[src/rtl/pipe_stage_reg_pkg.sv]
// Shared definitions for pipe_stage_reg: occupancy encoding and MEM/WB control bit positions.
package pipe_pkg;

    typedef enum logic [1:0] {
        OCC_EMPTY = 2'd0,
        OCC_ONE   = 2'd1,
        OCC_TWO   = 2'd2
    } occ_e;

    localparam int unsigned CTRL_REGWRITE = 0;
    localparam int unsigned CTRL_MEMTOREG = 1;

    // Skid is only ever filled behind a valid main entry, so two valid bits are enough.
    function automatic occ_e occ_of(input logic main_valid, input logic skid_valid);
        occ_e occ;
        if (skid_valid) begin
            occ = OCC_TWO;
        end else if (main_valid) begin
            occ = OCC_ONE;
        end else begin
            occ = OCC_EMPTY;
        end
        return occ;
    endfunction

endpackage

[src/rtl/pipe_stage_reg_slot.sv]
// One pipeline-stage entry: valid bit plus {ctrl, data, rd} payload.
// clr kills the entry (valid and ctrl zeroed); data/rd keep their last loaded value.
module pipe_slot #(
    parameter int unsigned CTRL_W = 2,
    parameter int unsigned DATA_W = 64,
    parameter int unsigned RD_W   = 5
) (
    input  logic              clk_i,
    input  logic              rst_n_i,
    input  logic              load_en,
    input  logic              clr,
    input  logic [CTRL_W-1:0] ctrl_d,
    input  logic [DATA_W-1:0] data_d,
    input  logic [RD_W-1:0]   rd_d,
    output logic              valid_q,
    output logic [CTRL_W-1:0] ctrl_q,
    output logic [DATA_W-1:0] data_q,
    output logic [RD_W-1:0]   rd_q
);

    always_ff @(posedge clk_i) begin
        if (!rst_n_i) begin
            valid_q <= 1'b0;
            ctrl_q  <= '0;
            data_q  <= '0;
            rd_q    <= '0;
        end else if (clr) begin
            valid_q <= 1'b0;
            ctrl_q  <= '0;
        end else if (load_en) begin
            valid_q <= 1'b1;
            ctrl_q  <= ctrl_d;
            data_q  <= data_d;
            rd_q    <= rd_d;
        end
    end

endmodule

[src/rtl/pipe_stage_reg.sv]
// Valid/ready pipeline stage register with a 2-entry skid; optional perf counters under PIPE_STAGE_PERF_EN.
//
//   state     | meaning
//   OCC_EMPTY | no beat held, dn_valid_o=0
//   OCC_ONE   | main holds the beat presented downstream
//   OCC_TWO   | main presented, skid holds the younger beat, up_ready_o=0
module pipe_stage_reg
    import pipe_pkg::*;
#(
    parameter int unsigned CTRL_W = 2,
    parameter int unsigned DATA_W = 64,
    parameter int unsigned RD_W   = 5,
    parameter int unsigned CNT_W  = 16
) (
    input  logic              clk_i,
    input  logic              rst_n_i,
    input  logic              flush_i,
    input  logic              up_valid_i,
    output logic              up_ready_o,
    input  logic [CTRL_W-1:0] up_ctrl_i,
    input  logic [DATA_W-1:0] up_data_i,
    input  logic [RD_W-1:0]   up_rd_i,
    output logic              dn_valid_o,
    input  logic              dn_ready_i,
    output logic [CTRL_W-1:0] dn_ctrl_o,
    output logic [DATA_W-1:0] dn_data_o,
    output logic [RD_W-1:0]   dn_rd_o,
    output logic [1:0]        occupancy_o
`ifdef PIPE_STAGE_PERF_EN
    ,
    output logic [CNT_W-1:0]  stall_cnt_o,
    output logic [CNT_W-1:0]  bubble_cnt_o
`endif
);

    if (CNT_W < 1) begin : g_cnt_w_check
        $error("pipe_stage_reg: CNT_W must be at least 1");
    end

    logic              main_valid;
    logic [CTRL_W-1:0] main_ctrl;
    logic [DATA_W-1:0] main_data;
    logic [RD_W-1:0]   main_rd;
    logic              skid_valid;
    logic [CTRL_W-1:0] skid_ctrl;
    logic [DATA_W-1:0] skid_data;
    logic [RD_W-1:0]   skid_rd;

    logic              main_load;
    logic              main_clr;
    logic              skid_load;
    logic              skid_clr;
    logic [CTRL_W-1:0] main_ctrl_d;
    logic [DATA_W-1:0] main_data_d;
    logic [RD_W-1:0]   main_rd_d;

    occ_e occ;
    logic up_xfer;
    logic dn_xfer;

    assign occ        = occ_of(main_valid, skid_valid);
    assign up_ready_o = !skid_valid;
    assign up_xfer    = up_valid_i && up_ready_o;
    assign dn_xfer    = main_valid && dn_ready_i;

    always_comb begin
        main_load   = 1'b0;
        main_clr    = 1'b0;
        skid_load   = 1'b0;
        skid_clr    = 1'b0;
        main_ctrl_d = up_ctrl_i;
        main_data_d = up_data_i;
        main_rd_d   = up_rd_i;

        if (flush_i) begin
            // A same-cycle dn_xfer already completed on the wire; the upstream beat is dropped.
            main_clr = 1'b1;
            skid_clr = 1'b1;
        end else begin
            unique case (occ)
                OCC_EMPTY: begin
                    main_load = up_xfer;
                end
                OCC_ONE: begin
                    if (up_xfer && dn_xfer) begin
                        main_load = 1'b1;
                    end else if (up_xfer) begin
                        skid_load = 1'b1;
                    end else if (dn_xfer) begin
                        main_clr = 1'b1;
                    end
                end
                OCC_TWO: begin
                    if (dn_xfer) begin
                        main_load   = 1'b1;
                        skid_clr    = 1'b1;
                        main_ctrl_d = skid_ctrl;
                        main_data_d = skid_data;
                        main_rd_d   = skid_rd;
                    end
                end
                default: begin
                    main_clr = 1'b1;
                    skid_clr = 1'b1;
                end
            endcase
        end
    end

    pipe_slot #(
        .CTRL_W (CTRL_W),
        .DATA_W (DATA_W),
        .RD_W   (RD_W)
    ) u_main (
        .clk_i   (clk_i),
        .rst_n_i (rst_n_i),
        .load_en (main_load),
        .clr     (main_clr),
        .ctrl_d  (main_ctrl_d),
        .data_d  (main_data_d),
        .rd_d    (main_rd_d),
        .valid_q (main_valid),
        .ctrl_q  (main_ctrl),
        .data_q  (main_data),
        .rd_q    (main_rd)
    );

    pipe_slot #(
        .CTRL_W (CTRL_W),
        .DATA_W (DATA_W),
        .RD_W   (RD_W)
    ) u_skid (
        .clk_i   (clk_i),
        .rst_n_i (rst_n_i),
        .load_en (skid_load),
        .clr     (skid_clr),
        .ctrl_d  (up_ctrl_i),
        .data_d  (up_data_i),
        .rd_d    (up_rd_i),
        .valid_q (skid_valid),
        .ctrl_q  (skid_ctrl),
        .data_q  (skid_data),
        .rd_q    (skid_rd)
    );

    assign dn_valid_o  = main_valid;
    assign dn_ctrl_o   = main_ctrl & {CTRL_W{main_valid}};
    assign dn_data_o   = main_data;
    assign dn_rd_o     = main_rd;
    assign occupancy_o = occ;

`ifdef PIPE_STAGE_PERF_EN
    localparam logic [CNT_W-1:0] CNT_MAX = '1;

    always_ff @(posedge clk_i) begin
        if (!rst_n_i) begin
            stall_cnt_o  <= '0;
            bubble_cnt_o <= '0;
        end else begin
            if (dn_valid_o && !dn_ready_i && (stall_cnt_o != CNT_MAX)) begin
                stall_cnt_o <= stall_cnt_o + 1'b1;
            end
            if (!dn_valid_o && (bubble_cnt_o != CNT_MAX)) begin
                bubble_cnt_o <= bubble_cnt_o + 1'b1;
            end
        end
    end
`endif

endmodule

[config.mk]
export PLATFORM = ihp-sg13g2
export DESIGN_NAME = pipe_stage_reg
export DESIGN_NICKNAME = d
export VERILOG_FILES = /design/src/rtl/pipe_stage_reg_pkg.sv /design/src/rtl/pipe_stage_reg_slot.sv /design/src/rtl/pipe_stage_reg.sv
export SDC_FILE = /design/constraint.sdc
export NUM_CORES = 1
export LEC_CHECK = 0
export BUFFER_PORTS_ARGS = -buffer_cell sg13g2_buf_2
export CAP_MARGIN = 40
export CORE_MARGIN = 18
export CORE_UTILIZATION = 43
export DETAILED_ROUTE_END_ITERATION = 12
export GPL_ROUTABILITY_DRIVEN = 0
export PLACE_DENSITY = 0.66
export SETUP_SLACK_MARGIN = 0.3
export SYNTH_ARGS = -nofsm -noshare
export SYNTH_HDL_FRONTEND = slang
export SYNTH_SLANG_ARGS = --single-unit
[constraint.sdc]
create_clock -name clk_i -period 2.3 [get_ports clk_i]
set_input_delay 0.115 -clock clk_i [delete_from_list [all_inputs] [get_ports clk_i]]
set_output_delay 0.115 -clock clk_i [all_outputs]
set_load 0.05 [all_outputs]
== Yosys cells after proc, flatten, opt, wreduce, memory -nomap -nowiden ==
Index checks and enable logic that the tools add are counted.

* Mux-type cells: 25
* Reductions and logical operators: 11
* Equal/unequal tests: 2
* Bitwise operators: 4

{| class="wikitable"
|+ Operator list
! kind !! count
|-
| 2-to-1 mux 64 bit || 3
|-
| 2-to-1 mux 5 bit || 3
|-
| 2-to-1 mux 1 bit || 12
|-
| 2-to-1 mux 2 bit || 4
|-
| OR reduction 2 bit || 4
|-
| one-hot mux 1 bit (2 select lines) || 2
|-
| AND reduction 2 bit || 2
|-
| logical AND 1 bit || 3
|-
| NOT 1 bit || 3
|-
| one-hot mux 1 bit (3 select lines) || 1
|-
| AND 2 bit || 1
|-
| == test 2 x 1 -> 1 bit (second input constant) || 1
|-
| == test 2 bit (second input constant) || 1
|-
| zero test 2 bit || 1
|-
| zero test 1 bit || 1
|}

* Input port bits: 76
* Output and inout bits: 75
* Flip-flop bits (word level): 144
* Logic and storage cells: 50

== Longest topological paths before layout ==
Gate-level depths: netlist of run 1.

* Word-level depth: 8
* Gate-level depth with buffers: 6
* Gate-level depth less buffers: 4

== Modules after synthesis ==
Synthesis of run 1 repeated with hierarchy kept, for this count alone.

* Cells, all modules: 723
* Area total of the unflattened synthesis: 14997.8 um2

{| class="wikitable"
|+ Modules (own cells, without submodules)
! module !! sequential area each (um2) !! cells an instance !! area each (um2) !! times used
|-
| pipe_slot || 3527.2 || 314 || 6548.2 || 2
|-
| pipe_stage_reg || 0.0 || 95 || 1901.5 || 1
|}

== Worst setup path before layout of run 1 ==
Ideal clock, no wire load.

* Path kind: register to register
* From: register u_main.valid_q
* To: register u_skid.rd_q[3]
* Path buffers: 2
* Clock period less this slack: 1.168 ns
* Slack: 1.132 ns
* Required time: 2.183 ns
* Library setup time: 0.117 ns
* Arrival time: 1.050 ns
* Cell stages (with the launch flop): 7
* Cells stage by stage: dfrbpq_1 > nand2b_2 > nor4_2 > buf_8 > buf_8 > mux2_1 > and2_1

* Word-level cells in the longest chain between the ends: 8
* Elaborated cells between the ends (all ways): 16
* Classes of those cells: eq/ne: 2; mux: 8; bitwise: 1; reduce/logical: 5

{| class="wikitable"
|+ Ends and longest elaborated chain
! what !! RTL line !! text
|-
| start, declared || pipe_stage_reg_slot.sv:15 || <nowiki>output logic valid_q,</nowiki>
|-
| start signal, assigned || pipe_stage_reg_slot.sv:23 || <nowiki>valid_q <= 1'b0;</nowiki>
|-
| start signal, assigned || pipe_stage_reg_slot.sv:28 || <nowiki>valid_q <= 1'b0;</nowiki>
|-
| start signal, assigned || pipe_stage_reg_slot.sv:31 || <nowiki>valid_q <= 1'b1;</nowiki>
|-
| 2-to-1 mux 1 bit || pipe_stage_reg_pkg.sv:18 || <nowiki>end else if (main_valid) begin</nowiki>
|-
| 2-to-1 mux 2 bit || pipe_stage_reg_pkg.sv:16 || <nowiki>if (skid_valid) begin</nowiki>
|-
| == test 2 x 1 -> 1 bit / zero test 2 bit (equally long branches) || pipe_stage_reg.sv:80 || <nowiki>unique case (occ)</nowiki>
|-
| OR reduction 2 bit (no source line) || - ||
|-
| one-hot mux 1 bit (2 select lines) || pipe_stage_reg.sv:80 ||
|-
| 2-to-1 mux 1 bit || pipe_stage_reg.sv:75 || <nowiki>if (flush_i) begin</nowiki>
|-
| NOT 1 bit (no source line) || - ||
|-
| AND reduction 2 bit (no source line) (*) || - ||
|-
| end signal, assigned || pipe_stage_reg_slot.sv:34 || <nowiki>rd_q <= rd_d;</nowiki>
|-
| end, declared || pipe_stage_reg_slot.sv:18 || <nowiki>output logic [RD_W-1:0] rd_q</nowiki>
|}

Every way passes the cells marked *; elsewhere a longest branch is shown, timed or not.
A chain may end at the register's enable or synchronous reset.

== Final worst setup path of run 1 ==
* From: register u_main.valid_q
* To: register u_main.rd_q[2]

* Word-level cells in the longest chain between the ends: 8
* Elaborated cells between the ends (all ways): 21
* Classes of those cells: eq/ne: 2; mux: 13; bitwise: 1; reduce/logical: 5

{| class="wikitable"
|+ Ends and longest elaborated chain
! what !! RTL line
|-
| 2-to-1 mux 1 bit / logical AND 1 bit (equally long branches) || pipe_stage_reg_pkg.sv:18, pipe_stage_reg.sv:64
|-
| 2-to-1 mux 2 bit / 2-to-1 mux 1 bit (equally long branches) || pipe_stage_reg_pkg.sv:16, pipe_stage_reg.sv:89, pipe_stage_reg.sv:94
|-
| == test 2 bit (tied with other cells) || pipe_stage_reg.sv:80
|-
| OR reduction 2 bit (no source line) / 2-to-1 mux 1 bit (equally long branches) || -
|-
| one-hot mux 1 bit (2 select lines) || pipe_stage_reg.sv:80
|-
| 2-to-1 mux 1 bit || pipe_stage_reg.sv:75
|-
| NOT 1 bit (no source line) || -
|-
| AND reduction 2 bit (no source line) || -
|-
| end signal, assigned || pipe_stage_reg_slot.sv:34
|-
| end, declared || pipe_stage_reg_slot.sv:18
|}

Parallel ways exist; a longest one is shown, timed or not.

==> metrics.cfg, run 1 <==
[clocking]
cts_resized=0
cts.htree.levels=5
root_buffer=buf_8
cts_tree=built
clock_latency_ns=0.37
cts_max_path_buffers=3
numCtsBuffers=49
cts_setup_buffers=0
path_clk_slew_ns=0.03
clock_sinks=144

[drt]
wire_per_inst_um=23.1
dr_wl_metal3_mm=11.1
drt-initial-drc-count=230
ant_nets=0
wl_mm=25.6
drcViolationCount=0
metal2_length_mm=14.1
avgViaCountPerCell=5.13
route.vias.total=5688
route.metal4.wl_um=407
dr.pass1.iters=4

[die]
io_pins=151
coreArea_sq_um=27900
die_y_um=205
die_area_sq_um=41900
die_w_um=205
core.rowCount=44
start_util=0.438
tap_cells=0

[worst_setup_path]
critPathRequiredTime_ns=2.54
arrival_ns=1.76
worstSetupPathType=reg -> reg
path_max_fanout=8
crit_chain=nand3_1 -> nor2_1 -> buf_1 -> buf_1 -> a21oi_1 -> a21oi_1
max_stage_delay_ns=0.33
slowest_stage=nor2_1
start_kind=flip-flop
crit_path_end_kind=flip-flop
reg2reg_slack_ns=0.78

[finish]
final_util=0.623
drive_gt1_frac=0.183
regArea_sq_um=7050
final_common_cell=buf_2
area.growth.synth_to_final_pct=42.3
fillCellCount=1387
final_cell_mix=buf_2 (152), dfrbpq_1 (144), tiehi (144)
antenna_cells=0
final_nets=1170
multi_input_area_sq_um=4550

[yosys]
synth_area_sq_um=12200
synth_seq_cells=144
syn_inst=654
synth.distinct_cells=20
yosysSeqAreaShare=0.577
syn-mean-instance-area_sq_um=18.7
synth-warning-count=1

[placement]
dp_hpwl_mm=18.8
preCtsSetupSlack_ns=0.781
numPortBuffers=150

[sta]
tightest_slew_ns=0.354
fmax_mhz=657
rsz0062_at_grt=no
final-hold-violation-count=0
fanout_violations=1
setup_viol=0
max_slew_margin=0.859
tns_ns=0
finalCritPeriodShare=0.662
period_minus_slack_ns=1.52
drv_slew=0
clock_skew_ns=0.00674
layout_setup_ws_ns=0.778

[global_route]
overflow=0
grt_max_degree=17
grt_pass1_wl_mm=39.7
antenna_found_initial=0
grt_pass1_vias=6075
grt_usage=0.0821

[outcome]
outcome=finished with violations
violations=max-fanout violations

[worst_hold_path]
hp-class=in -> reg

[pwr]
power.density_nw_per_um2=404
cellLeakagePower_nw=794
power_mw=7.03
max-vdd-ir-drop_uv=4390

[run]
maxCapViolations=0

## worst paths after layout
check                        start               end  depth (start not counted)
setup / recovery    u_main.valid_q    u_main.rd_q[2]                          6
hold / removal             flush_i  u_skid.ctrl_q[0]                          4
setup reg to reg    u_main.valid_q    u_main.rd_q[2]                          6
hold reg to reg   u_skid.ctrl_q[0]  u_skid.ctrl_q[0]                          2
## power by group
part | switching, mW | internal [mW] | total (mW)
clock | 0.905 | 2.08 | 2.99
sequential | 0.0291 | 3.50 | 3.53
combinational | 0.318 | 0.198 | 0.516
## worst max-delay path: cells and delay by family (launching register included)
kind,cells,cell delay (ns)
buffers and inverters,2,0.45
DFF,1,0.24
and+or+nand+nor,2,0.50
AOI/OAI and AO/OA,2,0.21
## synthesized netlist by cell type
cell	instances	area share
nand3_1	2	0.0015
and2_1	69	0.051
buf_2	20	0.015
dfrbpq_1	144	0.58
tiehi	1	0.00059
nor2_1	5	0.0030
inv_1	8	0.0036
buf_4	1	0.0012
buf_8	7	0.014
and3_1	1	0.0010
buf_1	29	0.017
nand2b_2	1	0.0012
o21ai_1	72	0.053
nand2b_1	4	0.0030
nand2_1	74	0.044
a221oi_1	2	0.0024
a21oi_1	142	0.11
mux2_1	70	0.10
nor2b_1	1	0.00074
nor4_2	1	0.0018
## final cells by class
cell class              count  share of cell area
clock inverters            16             0.00500
flip-flops and latches    144               0.405
inverters                   8             0.00250
repair buffers            303               0.179
multi-input cells         444               0.262
clock buffers              49              0.0864
tie cells                 144              0.0600
## what timing repair did
action / CTS / global route
setup endpoints to repair: 0 / 0
hold buffers: 71 / 0
hold endpoints to repair: 81 / 0
## metal layers
metal / track usage / share of wire / up-vias
Metal3: 0.126 / 0.43 / 71
Metal4: 0.000107 / 0.016 / 0
Metal2: 0.212 / 0.55 / 2498
Metal5: 0 / 0 / -
Metal1: - / - / 3119
## metrics by stage
stage	instances	cell area, sq um	hold slack, ns
global placement	972	14700	0.291
global route	1108	17400	0.0235
finish	1108	17400	0.0301
detailed placement	972	14700	0.293
floorplan	797	13300	0.217
CTS	1108	17400	0.0137
## state kept, by name (all words and copies together) (netlist names)
register        count
u_main.ctrl_q       2
u_main.data_q      64
u_main.valid_q      1
u_skid.data_q      64
u_skid.rd_q         5
u_skid.ctrl_q       2
u_main.rd_q         5
u_skid.valid_q      1
## cells by family after synthesis
family	share of synthesized area
simple gates	0.107
flops	0.577
compound gates	0.161
mux	0.104
buf+inv	0.0503
other cells	0.000593
(Power assumes the default switching activity.)
==> inputs of run 2 (changes only) <==
- ABC_AREA: unset -> 1
- PLACE_DENSITY: 0.66 -> 0.67
- clock period: 2.3 -> 1.3 ns (I/O delays scaled with it)
==> run 2 against run 1 <==
  * The flow still finishes with violations (max-fanout violations)
  * Largest cell class unchanged
  * Clock-buffer cell count did not move
  * First-iteration DRC count rose by 17%
  * Critical path type unchanged
  * Sequential share of layout area fell by 8.2 points
  * Final area rose by 25%
  * Worst setup slack got worse by 0.52 ns
  * Highest routed layer is now Metal5
  * Power rose by 84%
  * Non-clock buffer count rose by 58
  * Sequential cell count did not move
==> metrics.cfg, run 2 <==
[sta]
rsz0062_at_grt=yes
finalCritPeriodShare=0.801  ; +0.139
clock_skew_ns=0.00372  ; -0.00302 ns
period_minus_slack_ns=1.04  ; -0.481 ns
fanout_violations=1  ; unchanged
max_slew_margin=0.870  ; +0.0115
drv_slew=0  ; unchanged
setup_viol=0  ; unchanged
tns_ns=0  ; unchanged
tightest_slew_ns=0.325  ; -0.0288 ns
layout_setup_ws_ns=0.259  ; -0.519 ns
fmax_mhz=961  ; +46%
final-hold-violation-count=0  ; unchanged

[worst_hold_path]
hp-class=in -> reg

[drt]
drt-initial-drc-count=269  ; +17%
route.vias.total=7094  ; +25%
top_layer=Metal5
avgViaCountPerCell=4.88  ; -5.0%
metal2_length_mm=18.7  ; +33%
dr.pass1.iters=4  ; unchanged
drcViolationCount=0  ; unchanged
wl_mm=32.5  ; +27%
ant_nets=0  ; unchanged
wire_per_inst_um=22.3  ; -3.2%
route.metal4.wl_um=497  ; +22%
dr_wl_metal3_mm=13.3  ; +20%

[global_route]
grt_pass1_wl_mm=49.4  ; +24%
grt_pass1_vias=7720  ; +27%
grt_usage=0.0858  ; +0.00374
antenna_found_initial=0  ; unchanged
grt_max_degree=17  ; unchanged
overflow=0  ; unchanged

[finish]
final_common_cell=nor2_1
drive_gt1_frac=0.402  ; +0.219
reg_top3=u_main.data_q (64), u_skid.data_q (64)
antenna_cells=0  ; unchanged
fillCellCount=1673  ; +21%
fin_cells=1455  ; +31%
final_cell_mix=nor2_1 (175), buf_2 (161), nand2_2 (150)
multi_input_area_sq_um=6910  ; +52%
final_nets=1517  ; +30%
area.growth.synth_to_final_pct=47.7
regArea_sq_um=7060  ; about the same

[yosys]
synth_compound_area_frac=0.00307  ; -0.158
yosysSeqAreaShare=0.477  ; -0.0997
synth-warning-count=1  ; unchanged
syn-mean-instance-area_sq_um=15.5  ; -17%
yosysMostFrequentCell=nor2_1
synth_xor_area_frac=0  ; unchanged
synth_top_area_frac=0.477  ; -0.0997
synth_seq_cells=144  ; unchanged
yosys.area_share.simple=0.443  ; +0.336
yosys-mux-area-fraction=0  ; -0.104
synth_area_sq_um=14800  ; +21%
synth_area_leaders=dfrbpq_1 (48%), nor2_1 (11%), nand2_2 (10%)
syn_inst=956  ; +46%
synth_comb_area_leader=simple AND/OR/NAND/NOR gates
synthFlopType=dfrbpq_1
synth.top_cells.by_count=nor2_1 (219), dfrbpq_1 (144), nand2_2 (142)
synth.distinct_cells=20  ; unchanged
yosys.area.top_type=dfrbpq_1

[clocking]
root_buffer=buf_8
cts_tree=built
clock_sinks=144  ; unchanged
cts.htree.levels=5  ; unchanged
clock_latency_ns=0.37  ; about the same
path_clk_slew_ns=0.03  ; about the same
cts_max_path_buffers=3  ; unchanged
numCtsBuffers=49  ; unchanged

[placement]
dp_hpwl_mm=23.4  ; +25%
placed_cells=1296  ; +33%
preCtsSetupSlack_ns=0.126  ; -0.655 ns
numPortBuffers=150  ; unchanged

[worst_setup_path]
slowest_stage=dfrbpq_2
cp_top_family=buffers and inverters
crit_buf_inv=5  ; +3
start_kind=flip-flop
worstSetupPathType=reg -> reg
path_max_fanout=8  ; unchanged
crit_path_end_kind=flip-flop
max_stage_delay_ns=0.22  ; -0.11 ns
crit_chain=inv_2 -> nor2_2 -> nand2_2 -> buf_2 -> buf_2 -> buf_8 -> buf_8 -> nor2_1 -> nor3_2
reg2reg_slack_ns=0.26  ; -0.52 ns
arrival_ns=1.28  ; -0.48 ns
critPathRequiredTime_ns=1.54  ; -1.00 ns

[outcome]
violations=max-fanout violations
outcome=finished with violations

[die]
die_w_um=221  ; +8.2%
coreArea_sq_um=33500  ; +20%
die_area_sq_um=49000  ; +17%
start_util=0.441  ; +0.00330
io_pins=151  ; unchanged
core.rowCount=48  ; +9.1%
die_y_um=221  ; +8.2%
tap_cells=0  ; unchanged

[pwr]
cellLeakagePower_nw=930  ; +17%
pwr-share-clk=0.412  ; -0.013
combPwrFrac=0.103  ; +0.030
power.density_nw_per_um2=592  ; +46%
intPower_mw=10.5  ; +81%
seqPwrFrac=0.485  ; -0.017
switchingPower_mw=2.43  ; +94%
max-vdd-ir-drop_uv=12200  ; +180%
switching_share=0.189  ; +0.0104

[run]
maxCapViolations=0  ; unchanged

[run 2: kinds of logic (layout without fill, tap and decap cells)]
kind of cell | count (synthesis) | in the layout
other | 1 | 144
AOI/OAI and AO/OA | 5 | 5
and+or+nand+nor | 724 | 724
DFF | 144 | 144
buffers and inverters | 82 | 438
[run 2: what timing repair did]
action / CTS / global route
endpoints found under the hold margin: 142 / 0
endpoints found under the setup margin: 139 / 136
setup buffers: 17 / 5
hold buffers: 72 / 0
pin swaps: 3 / 37
resized for setup: 102 / 151
[run 2: metal layers]
metal	vias up	global-route usage
Metal1	3955	-
Metal3	75	0.134
Metal4	2	0
Metal2	3062	0.218
Metal5	-	0
[run 2: power groups by stage]
stage          logic, mW  registers [mW]  clock network [mW]
6_report            1.34            6.26                5.32
5_1_grt             1.44            6.27                5.59
4_1_cts             1.24            6.26                5.38
3_5_place_dp        1.03            6.31                   0
3_3_place_gp        1.02            6.31                   0
2_1_floorplan      0.488            6.53                   0
[run 2: tightest hold or removal path, stage by stage]
cell	delay (ns)
buf_2	0.09
nor2_1	0.07
o21ai_1	0.09
a21oi_1	0.05
[run 2: layout make-up]
type	count	area share
multi-input combinational	729	0.317
sequential	144	0.323
clock inverter	16	0.00399
clock buffer	49	0.0689
timing repair buffer	361	0.235
tie	144	0.0479
inverter	12	0.00474
[run 2: stage by stage]
step	area, sq um	util	power (mW)	hold WS (ns)
floorplan	15900	-	7.02	0.188
global placement	17200	0.512	7.33	0.266
CTS	20700	0.616	12.9	0.00128
detailed placement	17200	0.512	7.34	0.269
global route	21800	0.651	13.3	0.0400
finish	21800	0.651	12.9	0.0436
[run 2: worst paths after layout]
check | depth (start not counted) | startpoint | end
max reg2reg | 9 | u_main.valid_q | u_skid.data_q[14]
max | 9 | u_main.valid_q | u_skid.data_q[14]
min reg2reg | 2 | u_skid.data_q[13] | u_skid.data_q[13]
min | 4 | flush_i | u_skid.valid_q
==> inputs of run 3 (changes only) <==
- PLACE_DENSITY: 0.67 -> unset
- clock period: 1.3 -> 1.09 ns (I/O delays scaled with it)
==> run 3 against run 2 <==
  * The flow finishes with violations (max-fanout violations, negative setup slack)
  * Clock skew increased by 0.0015 ns
  * Global-route usage increased by 0.26 points
  * Non-clock buffer count increased by 41
  * Sequential power increased by 20%
  * First-iteration DRC count increased by 28%
  * Fmax decreased by 5.1%
  * Clock-buffer cell count unchanged
  * Critical endpoint is now u_main.data_q[23]
==> metrics.cfg, run 3 (synthesized netlist as in run 2, its figures left out) <==
[worst_setup_path]
worstRegToRegCells=10  ; +1
crit_path_end_kind=flip-flop
arrival_ns=1.35  ; +0.07 ns
worstSetupPathType=reg -> reg
r2r_end=u_main.data_q[23]
crit_end=u_main.data_q[23]
reg2reg_slack_ns=-0.007  ; -0.27 ns
path_max_fanout=6  ; -2
crit_start=u_main.valid_q
critPathRequiredTime_ns=1.34  ; -0.20 ns
r2r-start=u_main.valid_q
start_kind=flip-flop

[die]
io_pins=151  ; unchanged
die_w_um=221  ; unchanged
die_area_sq_um=49000  ; unchanged
coreArea_sq_um=33500  ; unchanged
start_util=0.441  ; unchanged
tap_cells=0  ; unchanged
core.rowCount=48  ; unchanged
die_y_um=221  ; unchanged

[worst_hold_path]
holdPathStages=3  ; -1
hp-class=in -> reg

[finish]
antenna_cells=0  ; unchanged
final_common_cell=nand2_2
final_util=0.725  ; +0.0736
final_cell_mix=nand2_2 (151), tiehi (144), dfrbpq_1 (137)
fin_area_sq_um=24300  ; +11%
fin_cells=1496  ; +2.8%
area.growth.synth_to_final_pct=64.4
reg_top3=u_main.data_q (64), u_skid.data_q (64)
drive_gt1_frac=0.490  ; +0.0879
fillCellCount=1433  ; -14%
multi_input_area_sq_um=7540  ; +9.1%
final_nets=1558  ; +2.7%
regArea_sq_um=7070  ; +0.13%

[outcome]
violations=max-fanout violations, negative setup slack
outcome=finished with violations

[placement]
placed_cells=1303  ; +0.54%
place_area_sq_um=17600  ; +2.3%
numPortBuffers=150  ; unchanged
preCtsSetupSlack_ns=-0.0929  ; -0.219 ns
dp_hpwl_mm=23.1  ; -1.3%

[pwr]
max-vdd-ir-drop_uv=25600  ; +110%
power_mw=15.6  ; +21%
cellLeakagePower_nw=853  ; -8.3%
power.density_nw_per_um2=644  ; +8.8%

[sta]
worst_hold_slack_ns=0.0685  ; +0.0250 ns
final-hold-violation-count=0  ; unchanged
drv_slew=0  ; unchanged
setup_viol=4  ; +4
clock_skew_ns=0.00517  ; +0.00146 ns
max_slew_margin=0.893  ; +0.0225
rsz0062_at_grt=yes
finalCritPeriodShare=1.01  ; +0.206
period_minus_slack_ns=1.10  ; +0.0564 ns
tightest_slew_ns=0.269  ; -0.0563 ns
fmax_mhz=911  ; -5.1%
fanout_violations=1  ; unchanged
layout_setup_ws_ns=-0.00744  ; -0.266 ns
tns_ns=-0.0149  ; -0.0149 ns

[clocking]
cts_max_path_buffers=3  ; unchanged
clock_latency_ns=0.37  ; about the same
clock_sinks=144  ; unchanged
cts_tree=built
path_clk_slew_ns=0.03  ; about the same
cts.htree.levels=5  ; unchanged
root_buffer=buf_8
numCtsBuffers=49  ; unchanged

[global_route]
grt_usage=0.0884  ; +0.00258
grt_pass1_vias=7863  ; +1.9%
overflow=0  ; unchanged
grt_max_degree=17  ; unchanged
grt_pass1_wl_mm=50.8  ; +3.0%
antenna_found_initial=0  ; unchanged

[drt]
dr_wl_metal3_mm=13.6  ; +2.8%
top_layer=Metal5
dr.pass1.iters=4  ; unchanged
drcViolationCount=0  ; unchanged
route.vias.total=7405  ; +4.4%
metal2_length_mm=20.3  ; +8.4%
route.metal4.wl_um=734  ; +48%
wire_per_inst_um=23.2  ; +3.8%
ant_nets=0  ; unchanged
drt-initial-drc-count=345  ; +28%
wl_mm=34.7  ; +6.8%
avgViaCountPerCell=4.95  ; +1.5%

[run]
maxCapViolations=0  ; unchanged

[run 3: changes by cell type in the layout (fill, tap and decap cells not counted), sizes merged]
cell and delta:
dlygate4sd3 +1, buf +40
[run 3: layout make-up]
cell class                      instances  share of cell area
Tie cell                              144              0.0430
Timing Repair Buffer                  402               0.286
Clock buffer                           49              0.0619
Inverter                               12             0.00470
Sequential cell                       144               0.291
Clock inverter                         16             0.00358
Multi-Input combinational cell        729               0.310
[run 3: critical path, stage by stage (launching register included)]
cell,delay (ns)
dfrbpq_2,0.22
nand2_2,0.09
nor2b_2,0.12
nand2_2,0.10
buf_2,0.09
buf_8,0.09
buf_1,0.07
nand2_2,0.04
nand2_2,0.05
nor2b_2,0.07
nor2_1,0.04
[run 3: how the worst min path moves through the flow]
stage          slack, ns                end           from
6_report            0.07   u_skid.data_q[0]        rst_n_i
5_1_grt             0.07   u_skid.data_q[2]        rst_n_i
4_1_cts             0.07   u_skid.data_q[0]        rst_n_i
3_5_place_dp        0.26   u_skid.data_q[9]   up_data_i[9]
3_3_place_gp        0.26   u_skid.data_q[8]   up_data_i[8]
2_1_floorplan       0.18  u_skid.data_q[19]  up_data_i[19]
[run 3: per-layer routing]
metal,up-vias,GRT usage
Metal5,-,0
Metal4,4,0.00171
Metal3,106,0.136
Metal1,4044,-
Metal2,3251,0.225
[run 3: timing repair]
item,CTS,global route
pin swaps,27,55
gates resized for setup,164,315
hold buffers,73,0
setup buffers,39,16
endpoints found under the setup margin,155,218
endpoints found under the hold margin,144,0
[run 3: where the power goes]
| part | internal, mW | switching (mW) | total, mW |
|---|---|---|---|
| clock | 4.39 | 1.97 | 6.36 |
| combinational | 0.863 | 0.917 | 1.78 |
| sequential | 7.41 | 0.0867 | 7.50 |
